`src/rtl/rx_con.sv`:
```
// Receive-side buffer controller: captures UART receiver bytes into a byte RAM
// at sequential addresses from 0 and reports full, done and overrun.
module rx_con #(
  parameter int ADDR_W = 15,
  parameter int DEPTH  = 32768
) (
  input  logic              clk,
  input  logic              rst_n,
  input  logic              en_rx,
  input  logic              rx_dv,
  input  logic [7:0]        rx_byte,
  output logic [ADDR_W-1:0] w_address,
  output logic [7:0]        w_data,
  output logic              w_en,
  output logic [ADDR_W:0]   byte_count,
  output logic              rx_full,
  output logic              rx_done,
  output logic              overrun,
  output logic              outledRX
);

  // rx_dv is a one-cycle pulse with rx_byte valid in the same cycle; there is
  // no backpressure, so a pulse that cannot be accepted is dropped and flagged.

  typedef enum logic [1:0] {
    IDLE  = 2'd0,
    WAIT  = 2'd1,
    WRITE = 2'd2,
    FULL  = 2'd3
  } state_t;

  localparam logic [ADDR_W:0]   DEPTH_C  = (ADDR_W+1)'(DEPTH);
  localparam logic [ADDR_W:0]   CNT_ONE  = (ADDR_W+1)'(1);
  localparam logic [ADDR_W-1:0] ADDR_ONE = ADDR_W'(1);

  state_t state;

  always_ff @(posedge clk) begin
    if (!rst_n || !en_rx) begin
      state      <= IDLE;
      w_address  <= '0;
      w_data     <= '0;
      w_en       <= 1'b0;
      byte_count <= '0;
      rx_full    <= 1'b0;
      rx_done    <= 1'b0;
      overrun    <= 1'b0;
      outledRX   <= 1'b1;
    end else begin
      rx_done <= 1'b0;
      case (state)
        IDLE: begin
          state    <= WAIT;
          outledRX <= 1'b0;
        end
        WAIT: begin
          if (rx_dv) begin
            w_data <= rx_byte;
            w_en   <= 1'b1;
            state  <= WRITE;
          end
        end
        WRITE: begin
          w_en       <= 1'b0;
          byte_count <= byte_count + CNT_ONE;
          if (rx_dv) overrun <= 1'b1;
          // Address holds on the last slot once full so it never wraps.
          if (byte_count + CNT_ONE == DEPTH_C) begin
            state    <= FULL;
            rx_full  <= 1'b1;
            rx_done  <= 1'b1;
            outledRX <= 1'b1;
          end else begin
            w_address <= w_address + ADDR_ONE;
            state     <= WAIT;
          end
        end
        FULL: begin
          if (rx_dv) overrun <= 1'b1;
        end
        default: state <= IDLE;
      endcase
    end
  end

endmodule
```
`config.mk`:
```
export PLATFORM = asap7
export DESIGN_NAME = rx_con
export DESIGN_NICKNAME = d
export VERILOG_FILES = /design/src/rtl/rx_con.sv
export SDC_FILE = /design/constraint.sdc
export NUM_CORES = 1
export LEC_CHECK = 0
export ABC_AREA = 1
export BUFFER_PORTS_ARGS = -buffer_cell BUFx2_ASAP7_75t_R
export CAP_MARGIN = 20
export CORE_MARGIN = 1.2
export CORE_UTILIZATION = 45
export CORNER = TC
export CTS_CLUSTER_SIZE = 25
export DETAILED_ROUTE_END_ITERATION = 6
export PLACE_DENSITY = 0.69
export RECOVER_POWER = 100
export SLEW_MARGIN = 20
export SYNTH_ARGS = -nofsm -noshare
export SYNTH_HDL_FRONTEND = slang
export SYNTH_SLANG_ARGS = --single-unit
```
`constraint.sdc`:
```
# times in ps, capacitances in fF
create_clock -name clk -period 320 [get_ports clk]
set_input_delay 32 -clock clk [delete_from_list [all_inputs] [get_ports clk]]
set_output_delay 32 -clock clk [all_outputs]
set_load 2 [all_outputs]
```
After elaboration in Yosys (flattened, before gate mapping)
Index checks and enable logic that the tools add are counted.

word-level totals
  bits in registers = 46
  latch bits = 0
  RAM bits = 0
  bits in read-only memories = 0
  input port bits = 12
  output and inout bits = 44
  logic and storage cells = 43
  memories kept = 0

cells by class
  add/subtract/negate cells = 2
  $mul = 0
  divide/modulo/power cells = 0
  order comparisons = 0
  equal/unequal tests = 6
  shift operators = 0
  mux-type cells = 8
  bitwise logic cells = 2
  reductions and logical operators = 16

operator list
  kind                                                                   number
  16-bit by 1-bit adder with 16-bit output, second input constant        1
  16-bit equality test, second input constant                            1
  15-bit by 1-bit adder with 15-bit output, second input constant        1
  2-bit AND reduction                                                    7
  2-bit one-hot mux with 3 select lines                                  1
  2-bit equality test, second input constant                             2
  2-bit two-way mux                                                      2
  2-bit inequality test, second input constant                           2
  1-bit one-hot mux with 2 select lines                                  2
  2-bit nonzero test                                                     2
  2-bit OR reduction                                                     2
  1-bit two-way mux                                                      3
  3-bit nonzero test                                                     1
  2-bit by 1-bit equality test with 1-bit output, second input constant  1
  1-bit zero test                                                        2
  2-bit zero test                                                        1
  1-bit inverter                                                         2
  1-bit logical OR                                                       1

Logic depth before layout (Yosys ltp)
Gate-level depths: netlist of the first run.

  word-level depth = 4
  mapped depth = 10
  depth with buffers taken out = 9

Least setup slack after synthesis of the first run
Ideal clock, no wire load.

  kind = register to register
  start = register byte_count[9]
  end = register w_address[10]
  arrival time = 238.3 ps
  setup slack = 61.4 ps
  stages on the path, launching flop included = 10
  buffers on the path = 1
  period minus slack after synthesis = 258.6 ps
  cells stage by stage = DFFHQNx1 -> NOR2x2 -> NAND2x2 -> NOR2x2 -> AOI21x1 -> BUFx6f -> NAND2x2 -> NOR2x2 -> NOR2x1 -> NOR2x2

on the way
  cells in the longest elaborated chain, start to end = 4

RTL lines
  item                                      line  text
  start: declaration                        15    output logic [ADDR_W:0] byte_count,
  start signal: assignment                  65    byte_count <= byte_count + CNT_ONE;
  16-bit by 1-bit adder with 16-bit output  68    if (byte_count + CNT_ONE == DEPTH_C) begin
  16-bit equality test                      68
  1-bit inverter (no line)                  n/a
  2-bit AND reduction (no line)             n/a
  end signal: assignment                    74    w_address <= w_address + ADDR_ONE;
  end: declaration                          12    output logic [ADDR_W-1:0] w_address,

Every way passes these cells.
A chain may end at the register's enable or synchronous reset.

Worst setup path in the final report of the first run
  start = register byte_count[10]
  end = register w_address[13]

Same word-level chain as after synthesis.

==> results.json, run 1 <==
{
  "vias": 2218,
  "drt-m2-wl_um": 243,
  "path_cells": "NOR2x2, NAND2x1, NOR2x2, AOI21x1, BUFx6f, NAND2x1, NOR2x2, NOR2x1, NOR2x1",
  "rows": 31,
  "start_util": 0.463,
  "hp-class": "in2reg",
  "ant_nets": 0,
  "areaGrowthSynthToFinish_pct": 19.6,
  "numCtsBuffers": 5,
  "cts.sinks": 46,
  "ir_worst_vdd_mv": 2.48,
  "synth_cell_types": 24,
  "fin_worst_skew_ps": 6.09,
  "yosysTopAreaCell": "DFFHQNx1",
  "drt_iter0_drc": 53,
  "diodes": 0,
  "cp_top_family": "simple AND/OR/NAND/NOR gates",
  "cp_max_fo": 6,
  "avgSynthCellArea_um2": 0.123,
  "worstMarginPinSlew_ps": 149,
  "synth_fp_nets": 278,
  "cp-end-kind": "flop",
  "postCtsHoldBufs": 0,
  "cts_resized": 0,
  "path_common_cell": "NOR2x2",
  "drtPass1Iterations": 3,
  "slew_headroom": 0.535,
  "fillers": 373,
  "die-height_um": 10.9,
  "worstPathArrival_ps": 334,
  "grt_pass1_vias": 2137,
  "min_period_ps": 288,
  "drt-wirelength-per-cell_um": 1.43,
  "finalPower_uw": 309,
  "dieArea_um2": 120,
  "setup_viol": 0,
  "hold_viol": 0,
  "finalCritPeriodShare": 0.900,
  "final_area_um2": 39.3,
  "ys.flop_type": "DFFHQNx1",
  "grt_max_degree": 32,
  "gp_congestion": 0.527,
  "die_width_um": 10.9,
  "postCtsSetupBuffers": 0,
  "setup_tns_ps": 0,
  "clock_latency_ps": 57,
  "slowest_delay_ps": 75,
  "drt-total-wl_um": 555,
  "slew_violations": 0,
  "cts-root-buf": "BUFx2",
  "drc_errors": 0,
  "final_layout_size_suffix_gt1_frac": 0.319,
  "portBuffers": 55,
  "clock_path_buffers": 2,
  "design.core.area_um2": 71.0,
  "power_density_nw_per_um2": 7880,
  "nNetsFinal": 337,
  "htree_num_levels": 2,
  "fin_util": 0.553,
  "yosys_warnings": 1,
  "cts_tree": "done",
  "ios": 56,
  "synth_commonest_cells": "INVx1 (54), DFFHQNx1 (46), NOR2x1 (31), NAND2x1 (24), AO21x1 (15)",
  "async_flop_share": 0,
  "critPathSlowestCell": "DFFHQNx1",
  "netlist_area_um2": 32.8,
  "worst_ep_required_time_ps": 366,
  "synth_cells": 266,
  "rsz0062_at_grt": "false",
  "synth_top_area_share": 0.409,
  "power_leakage_nw": 34.9,
  "synth_seq_cells": 46,
  "wl_m3_um": 250,
  "yosysMostFrequentCell": "INVx1",
  "max_freq_mhz": 3470,
  "crit_type": "reg2reg",
  "via_per_inst": 5.72,
  "yosysSeqAreaShare": 0.409,
  "yosys-top-cells-area": "DFFHQNx1 (41%), NOR2x1 (8.3%), INVx1 (7.2%)",
  "critPathBufInv": 1,
  "cp-start-kind": "flop",
  "status": "finished, final reports clean",
  "drv_cap": 0,
  "dp_hpwl_um": 426,
  "track_usage": 0.0589,
  "overflow": 0,
  "cts.clk_slew.worst_paths_ps": 42,
  "grt_pass1_wl_um": 937,
  "place_area_um2": 38.5,
  "wl_m4_um": 36
}
==> tightest hold or removal path: cells and delay by family <==
family / cells / cell delay (ps)
simple gates: 1 / 18
buf+inv: 1 / 17
compound gates: 1 / 19
==> per-layer routing <==
layer | part of all wire | up-vias | global-route usage
M7 | 0 | - | 0
M6 | 0 | 0 | 0
M5 | 0.043 | 0 | 0.0230
M4 | 0.065 | 32 | 0.0271
M3 | 0.45 | 79 | 0.108
M2 | 0.44 | 1156 | 0.131
M1 | - | 951 | -
==> registers in the layout, indices dropped and copies added, names as in the netlist <==
signal and count:
overrun 1, w_data 8, rx_full 1, byte_count 16
rx_done 1, w_en 1, w_address 15, state 2
outledRX 1
==> metrics by stage <==
step | worst slack (ps) | hold WS [ps] | cells
6_report | 32.0 | 8.65 | 388
5_1_grt | 20.1 | 3.07 | 388
4_1_cts | 41.5 | 6.36 | 388
3_5_place_dp | 43.3 | 53.4 | 380
3_3_place_gp | 50.9 | 52.9 | 380
2_1_floorplan | 61.4 | 51.4 | 266
==> where the power goes <==
group | switching [mW] | internal (mW)
Sequential | 0.000669 | 0.170
Combinational | 0.0101 | 0.00681
Clock | 0.0561 | 0.0655
Total | 0.0669 | 0.242
==> kinds of logic (layout without fill, tap and decap cells) <==
logic type      count (synthesis)  count (layout)  synth area share
simple gates                  105             105             0.325
buf+inv                        64             124            0.0950
compound gates                 51              51             0.172
flops                          46              46             0.409
==> cell usage in the layout, fill, tap and decap left out, types with 8 or more instances in the layout <==
| master | Yosys | layout |
|---|---|---|
| AND3x1 | 10 | 10 |
| OR4x1 | 10 | 10 |
| OA211x2 | 10 | 10 |
| INVx1 | 54 | 56 |
| NOR2x2 | 9 | 8 |
| NOR2x1 | 31 | 32 |
| BUFx2 | 6 | 61 |
| DFFHQNx1 | 46 | 46 |
| AO21x1 | 15 | 15 |
| AND2x2 | 7 | 8 |
| AOI21x1 | 11 | 11 |
| NAND2x1 | 24 | 27 |
| OAI21x1 | 9 | 9 |
==> cell type report <==
cell class                 instances  area [um2]  share of cell area
multi-input combinational        156        16.0               0.408
tap                               62        1.81              0.0460
clock buffer                       8        1.12              0.0286
sequential                        46        13.4               0.342
timing repair buffer              59        4.40               0.112
inverter                          57        2.51              0.0639
==> final timing paths <==
kind	from	endpoint	slack [ps]	depth (start not counted)
max	byte_count[10]$_SDFFE_PP0P_	w_address[13]$_SDFFE_PP0P_	32	9
min reg2reg	w_address[11]$_SDFFE_PP0P_	w_address[11]$_SDFFE_PP0P_	52	1
min	rx_dv	overrun$_SDFFE_PP0P_	9	3
max reg2reg	byte_count[10]$_SDFFE_PP0P_	w_address[13]$_SDFFE_PP0P_	32	9
Power figures use the tool's default switching activity.
==> inputs of run 2 (changes only) <==
--- a/config.mk
+++ b/config.mk
@@ -8,13 +8,15 @@
 export ABC_AREA = 1
 export BUFFER_PORTS_ARGS = -buffer_cell BUFx2_ASAP7_75t_R
 export CAP_MARGIN = 20
-export CORE_MARGIN = 1.2
+export CORE_MARGIN = 3
 export CORE_UTILIZATION = 45
 export CORNER = TC
 export CTS_CLUSTER_SIZE = 25
 export DETAILED_ROUTE_END_ITERATION = 6
+export GPL_TIMING_DRIVEN = 1
 export PLACE_DENSITY = 0.69
 export RECOVER_POWER = 100
+export REMOVE_ABC_BUFFERS = 1
 export SLEW_MARGIN = 20
 export SYNTH_ARGS = -nofsm -noshare
 export SYNTH_HDL_FRONTEND = slang
==> run 2 against run 1 <==
Clock skew grew 0.34 ps; total power shrank 0.30%; clock power is essentially flat; count of clock-buffer cells in the layout shrank 1; global-route usage shrank 2.0 points; register-to-register slack lost 6 ps; setup slack lost 5.6 ps; maximum frequency shrank 1.9%; flip-flop and latch count is the same; first-iteration DRC count shrank 40%; via count shrank 1.3%.
==> results.json, run 2 (synthesis gave the netlist of run 1 again) <==
{
  "diodes": 0,
  "dp_cells": 377,
  "htree_num_levels": 2,
  "finalCritPeriodShare": 0.917,
  "dp_hpwl_um": 543,
  "postCtsHoldBufs": 0,
  "reg_top3": "byte_count: 16 flops, w_address: 15 flops, w_data: 8 flops",
  "regMostFlops": "byte_count",
  "layout_commonest_cell": "BUFx2",
  "via_per_inst": 5.69,
  "dieArea_um2": 211,
  "final_layout_size_suffix_gt1_frac": 0.311,
  "track_usage": 0.0385,
  "setup_tns_ps": 0,
  "cts_resized": 0,
  "power_density_nw_per_um2": 7930,
  "ant_nets": 0,
  "ir_worst_vdd_mv": 3.16,
  "crit_type": "reg2reg",
  "nNetsFinal": 336,
  "rsz0062_at_grt": "false",
  "die-height_um": 14.5,
  "ios": 56,
  "slew_violations": 0,
  "portBuffers": 55,
  "design.core.area_um2": 68.7,
  "worst_ep_required_time_ps": 363,
  "drt-wirelength-per-cell_um": 1.73,
  "worstMarginPinSlew_ps": 150,
  "postCtsSetupBuffers": 0,
  "hold_viol": 0,
  "power_leakage_nw": 34.4,
  "fin_worst_skew_ps": 6.43,
  "max_freq_mhz": 3410,
  "cts.clk_slew.worst_paths_ps": 47,
  "cts.sinks": 46,
  "grt_max_degree": 32,
  "numCtsBuffers": 5,
  "drc_errors": 0,
  "hp-class": "in2reg",
  "rows": 30,
  "fin_util": 0.566,
  "grt_pass1_vias": 2130,
  "status": "finished, final reports clean",
  "vias": 2190,
  "cp-end-kind": "flop",
  "start_util": 0.478,
  "drv_cap": 0,
  "grt_pass1_wl_mm": 1.04,
  "drt-total-wl_um": 666,
  "cts_tree": "done",
  "overflow": 0,
  "cp_max_fo": 10,
  "min_period_ps": 294,
  "slew_headroom": 0.532,
  "die_width_um": 14.5,
  "drtPass1Iterations": 2,
  "critPathBufInv": 1,
  "cp-start-kind": "flop",
  "slowest_delay_ps": 63,
  "largest_reg_flops": 16,
  "finalPower_uw": 308,
  "finalNonFillerCells": 385,
  "drt_iter0_drc": 32,
  "gp_congestion": 0.528,
  "clock_path_buffers": 2,
  "worstPathArrival_ps": 337,
  "path_cells": "INVx1, NOR2x2, NAND2x1, NOR2x1, AND2x2, NAND2x1, OR2x4, AOI21x1",
  "path_common_cell": "NAND2x1",
  "setup_viol": 0,
  "areaGrowthSynthToFinish_pct": 18.4,
  "critPathSlowestCell": "DFFHQNx1",
  "final_cell_mix": "BUFx2 (60), INVx1 (56), DFFHQNx1 (46)",
  "cp_top_family": "simple AND/OR/NAND/NOR gates",
  "clock_latency_ps": 58,
  "cts-root-buf": "BUFx2"
}
run 2: stage by stage:
step / hold WS [ps] / instance area [um2] / setup slack [ps]
global route: 3.50 / 38.9 / 9.96
floorplan: 51.4 / 32.3 / 11.1
global placement: 53.6 / 38.3 / 40.3
finish: 5.21 / 38.9 / 26.4
CTS: 4.19 / 39.4 / 33.5
detailed placement: 54.4 / 38.3 / 36.8
run 2: final timing paths:
kind	startpoint	endpoint	slack, ps	depth (start not counted)
worst max-delay path	state[0]$_SDFFE_PP0P_	byte_count[10]$_SDFFE_PP0P_	26	8
worst min-delay path	rx_dv	overrun$_SDFFE_PP0P_	5	3
worst max register to register	state[0]$_SDFFE_PP0P_	byte_count[10]$_SDFFE_PP0P_	26	8
worst min register to register	rx_full$_SDFFE_PP0P_	rx_full$_SDFFE_PP0P_	53	1
run 2: cell type report:
cell class                      instances  area (um2)
Fill cell                             414        29.8
Multi-Input combinational cell        156        15.8
Sequential cell                        46        13.4
Timing Repair Buffer                   58        4.27
Inverter                               57        2.51
Tap cell                               60        1.75
Clock buffer                            7        1.01
Clock inverter                          1       0.102
run 2: metal layers:
layer / up-vias / global-route usage / wire length [um]
M3: 88 / 0.0735 / 301
M4: 36 / 0.0279 / 77
M6: 0 / 0 / 0
M2: 1117 / 0.0731 / 250
M1: 949 / - / -
M5: 0 / 0.0138 / 37
M7: - / 0 / 0
run 2: worst register-to-register path, stage delays in order, from the launching register on:
cell	delay [ps]
DFFHQNx1	63
INVx1	19
NOR2x2	17
NAND2x1	19
NOR2x1	29
AND2x2	38
NAND2x1	35
OR2x4	48
AOI21x1	12
run 2: report_power, final:
part	internal (mW)	switching, mW
clock	0.0621	0.0589
sequential	0.170	0.000580
combinational	0.00675	0.0101
total	0.239	0.0696
==> inputs of run 3 (changes only) <==
--- a/config.mk
+++ b/config.mk
@@ -14,6 +14,7 @@
 export CTS_CLUSTER_SIZE = 25
 export DETAILED_ROUTE_END_ITERATION = 6
 export GPL_TIMING_DRIVEN = 1
+export HOLD_SLACK_MARGIN = 10.0
 export PLACE_DENSITY = 0.69
 export RECOVER_POWER = 100
 export REMOVE_ABC_BUFFERS = 1
==> run 3 against run 2 <==
Utilization up 0.11 points; cell count up 0.26%; total power about the same; clock skew down 0.19 ps; clock power about the same; critical path type unchanged; largest power group unchanged.
==> results.json, run 3 (synthesis gave the netlist of run 1 again) <==
{
  "status": "finished, final reports clean",
  "multiInputGateArea_um2": 15.8,
  "cts.clk_slew.worst_paths_ps": 47,
  "swShare": 0.226,
  "finalCritPeriodShare": 0.916,
  "use_m3": 0.0736,
  "nNetsFinal": 337,
  "drt_iter0_drc": 44,
  "post-place-ws_ps": 36.8,
  "pwr-share-clk": 0.392,
  "fin_worst_skew_ps": 6.24,
  "portBuffers": 55,
  "use_m2": 0.0731,
  "ff_latch_area_um2": 13.4,
  "ios": 56,
  "setup_tns_ps": 0,
  "final_cell_mix": "BUFx2 (61), INVx1 (56), DFFHQNx1 (46)",
  "crit_type": "reg2reg",
  "drt-total-wl_um": 666,
  "grt_max_degree": 32,
  "worstMarginPinSlew_ps": 148,
  "overflow": 0,
  "largest_reg_flops": 16,
  "power_frac_seq": 0.553,
  "worstPathArrival_ps": 336,
  "cp_max_fo": 10,
  "start_util": 0.478,
  "power_density_nw_per_um2": 7920,
  "cts_tree": "done",
  "power_frac_comb": 0.055,
  "p_switching_uw": 69.6,
  "design.core.area_um2": 68.7,
  "drtPass1Iterations": 2,
  "final_area_um2": 39.0,
  "power_leakage_nw": 34.5,
  "slew_violations": 0,
  "drc_errors": 0,
  "internal_power_uw": 239,
  "cts_resized": 0,
  "gp_congestion": 0.528,
  "ant_nets": 0,
  "rows": 30,
  "htree_num_levels": 2,
  "layout_commonest_cell": "BUFx2",
  "hp-class": "in2reg",
  "worst_ep_required_time_ps": 363,
  "clock_path_buffers": 2,
  "die_width_um": 14.5,
  "min_period_ps": 293,
  "slew_headroom": 0.536,
  "grt_pass1_wl_mm": 1.04,
  "final_layout_size_suffix_gt1_frac": 0.313,
  "die-height_um": 14.5,
  "dieArea_um2": 211,
  "rsz0062_at_grt": "false",
  "clock_latency_ps": 57,
  "layout_setup_ws_ps": 26.8,
  "dp_hpwl_um": 543,
  "cp-start-kind": "flop",
  "m4_usage": 0.0279,
  "reg_top3": "byte_count: 16 flops, w_address: 15 flops, w_data: 8 flops",
  "setup_viol": 0,
  "diodes": 0,
  "grt_pass1_vias": 2136,
  "hold_viol": 0,
  "drv_cap": 0,
  "postCtsHoldBufs": 1,
  "areaGrowthSynthToFinish_pct": 18.7,
  "postCtsSetupBuffers": 0,
  "track_usage": 0.0385,
  "drt-wirelength-per-cell_um": 1.73,
  "fillers": 414,
  "via_per_inst": 5.67,
  "place_area_um2": 38.3,
  "cp-end-kind": "flop",
  "ir_worst_vdd_mv": 3.16,
  "cts.sinks": 46,
  "max_freq_mhz": 3410,
  "numCtsBuffers": 5,
  "cts-root-buf": "BUFx2",
  "regMostFlops": "byte_count",
  "busiest_layer": "M3",
  "vias": 2187
}
==> run 3: cell types whose count changed in the layout (fill, tap and decap cells not counted) <==
cell   change
BUFx2      +1
==> run 3: worst paths after layout <==
path                            endpoint                  start  cells after the start  slack (ps)
max          byte_count[10]$_SDFFE_PP0P_  state[0]$_SDFFE_PP0P_                      8          27
min               w_data[1]$_SDFFE_PP0P_             rx_byte[1]                      3          21
max reg2reg  byte_count[10]$_SDFFE_PP0P_  state[0]$_SDFFE_PP0P_                      8          27
min reg2reg         rx_full$_SDFFE_PP0P_   rx_full$_SDFFE_PP0P_                      1          53
==> run 3: per-stage QoR <==
stage	instances	utilization	power, mW	hold slack (ps)
floorplan	259	-	0.190	51.4
global placement	377	0.557	0.196	53.6
detailed placement	377	0.557	0.196	54.4
CTS	386	0.575	0.311	20.3
global route	386	0.567	0.317	18.2
finish	386	0.567	0.309	21.0
==> run 3: power groups by stage <==
| stage | clock (mW) | combinational, mW | sequential, mW |
|---|---|---|---|
| 2_1_floorplan | 0 | 0.0109 | 0.179 |
| 3_3_place_gp | 0 | 0.0171 | 0.179 |
| 3_5_place_dp | 0 | 0.0172 | 0.179 |
| 4_1_cts | 0.123 | 0.0174 | 0.171 |
| 5_1_grt | 0.128 | 0.0181 | 0.171 |
| 6_report | 0.121 | 0.0170 | 0.171 |
==> run 3: routing by layer <==
metal	routed length, um	part of all wire	vias up
M6	0	0	0
M7	0	0	-
M4	80	0.12	36
M3	301	0.45	96
M1	-	-	951
M5	37	0.056	0
M2	247	0.37	1104
==> run 3: area by class of cell <==
class	count	share of cell area
clock buffers	7	0.0258
clock inverters	1	0.00262
inverters	57	0.0644
multi-input cells	156	0.406
flip-flops and latches	46	0.344
well taps	60	0.0449
repair buffers	59	0.112
==> run 3: worst max-delay path: stages (launching register included) <==
cell      delay, ps
DFFHQNx1         62
INVx1            19
NOR2x2           17
NAND2x1          18
NOR2x1           28
AND2x2           38
NAND2x1          35
OR2x4            46
AOI21x1          12
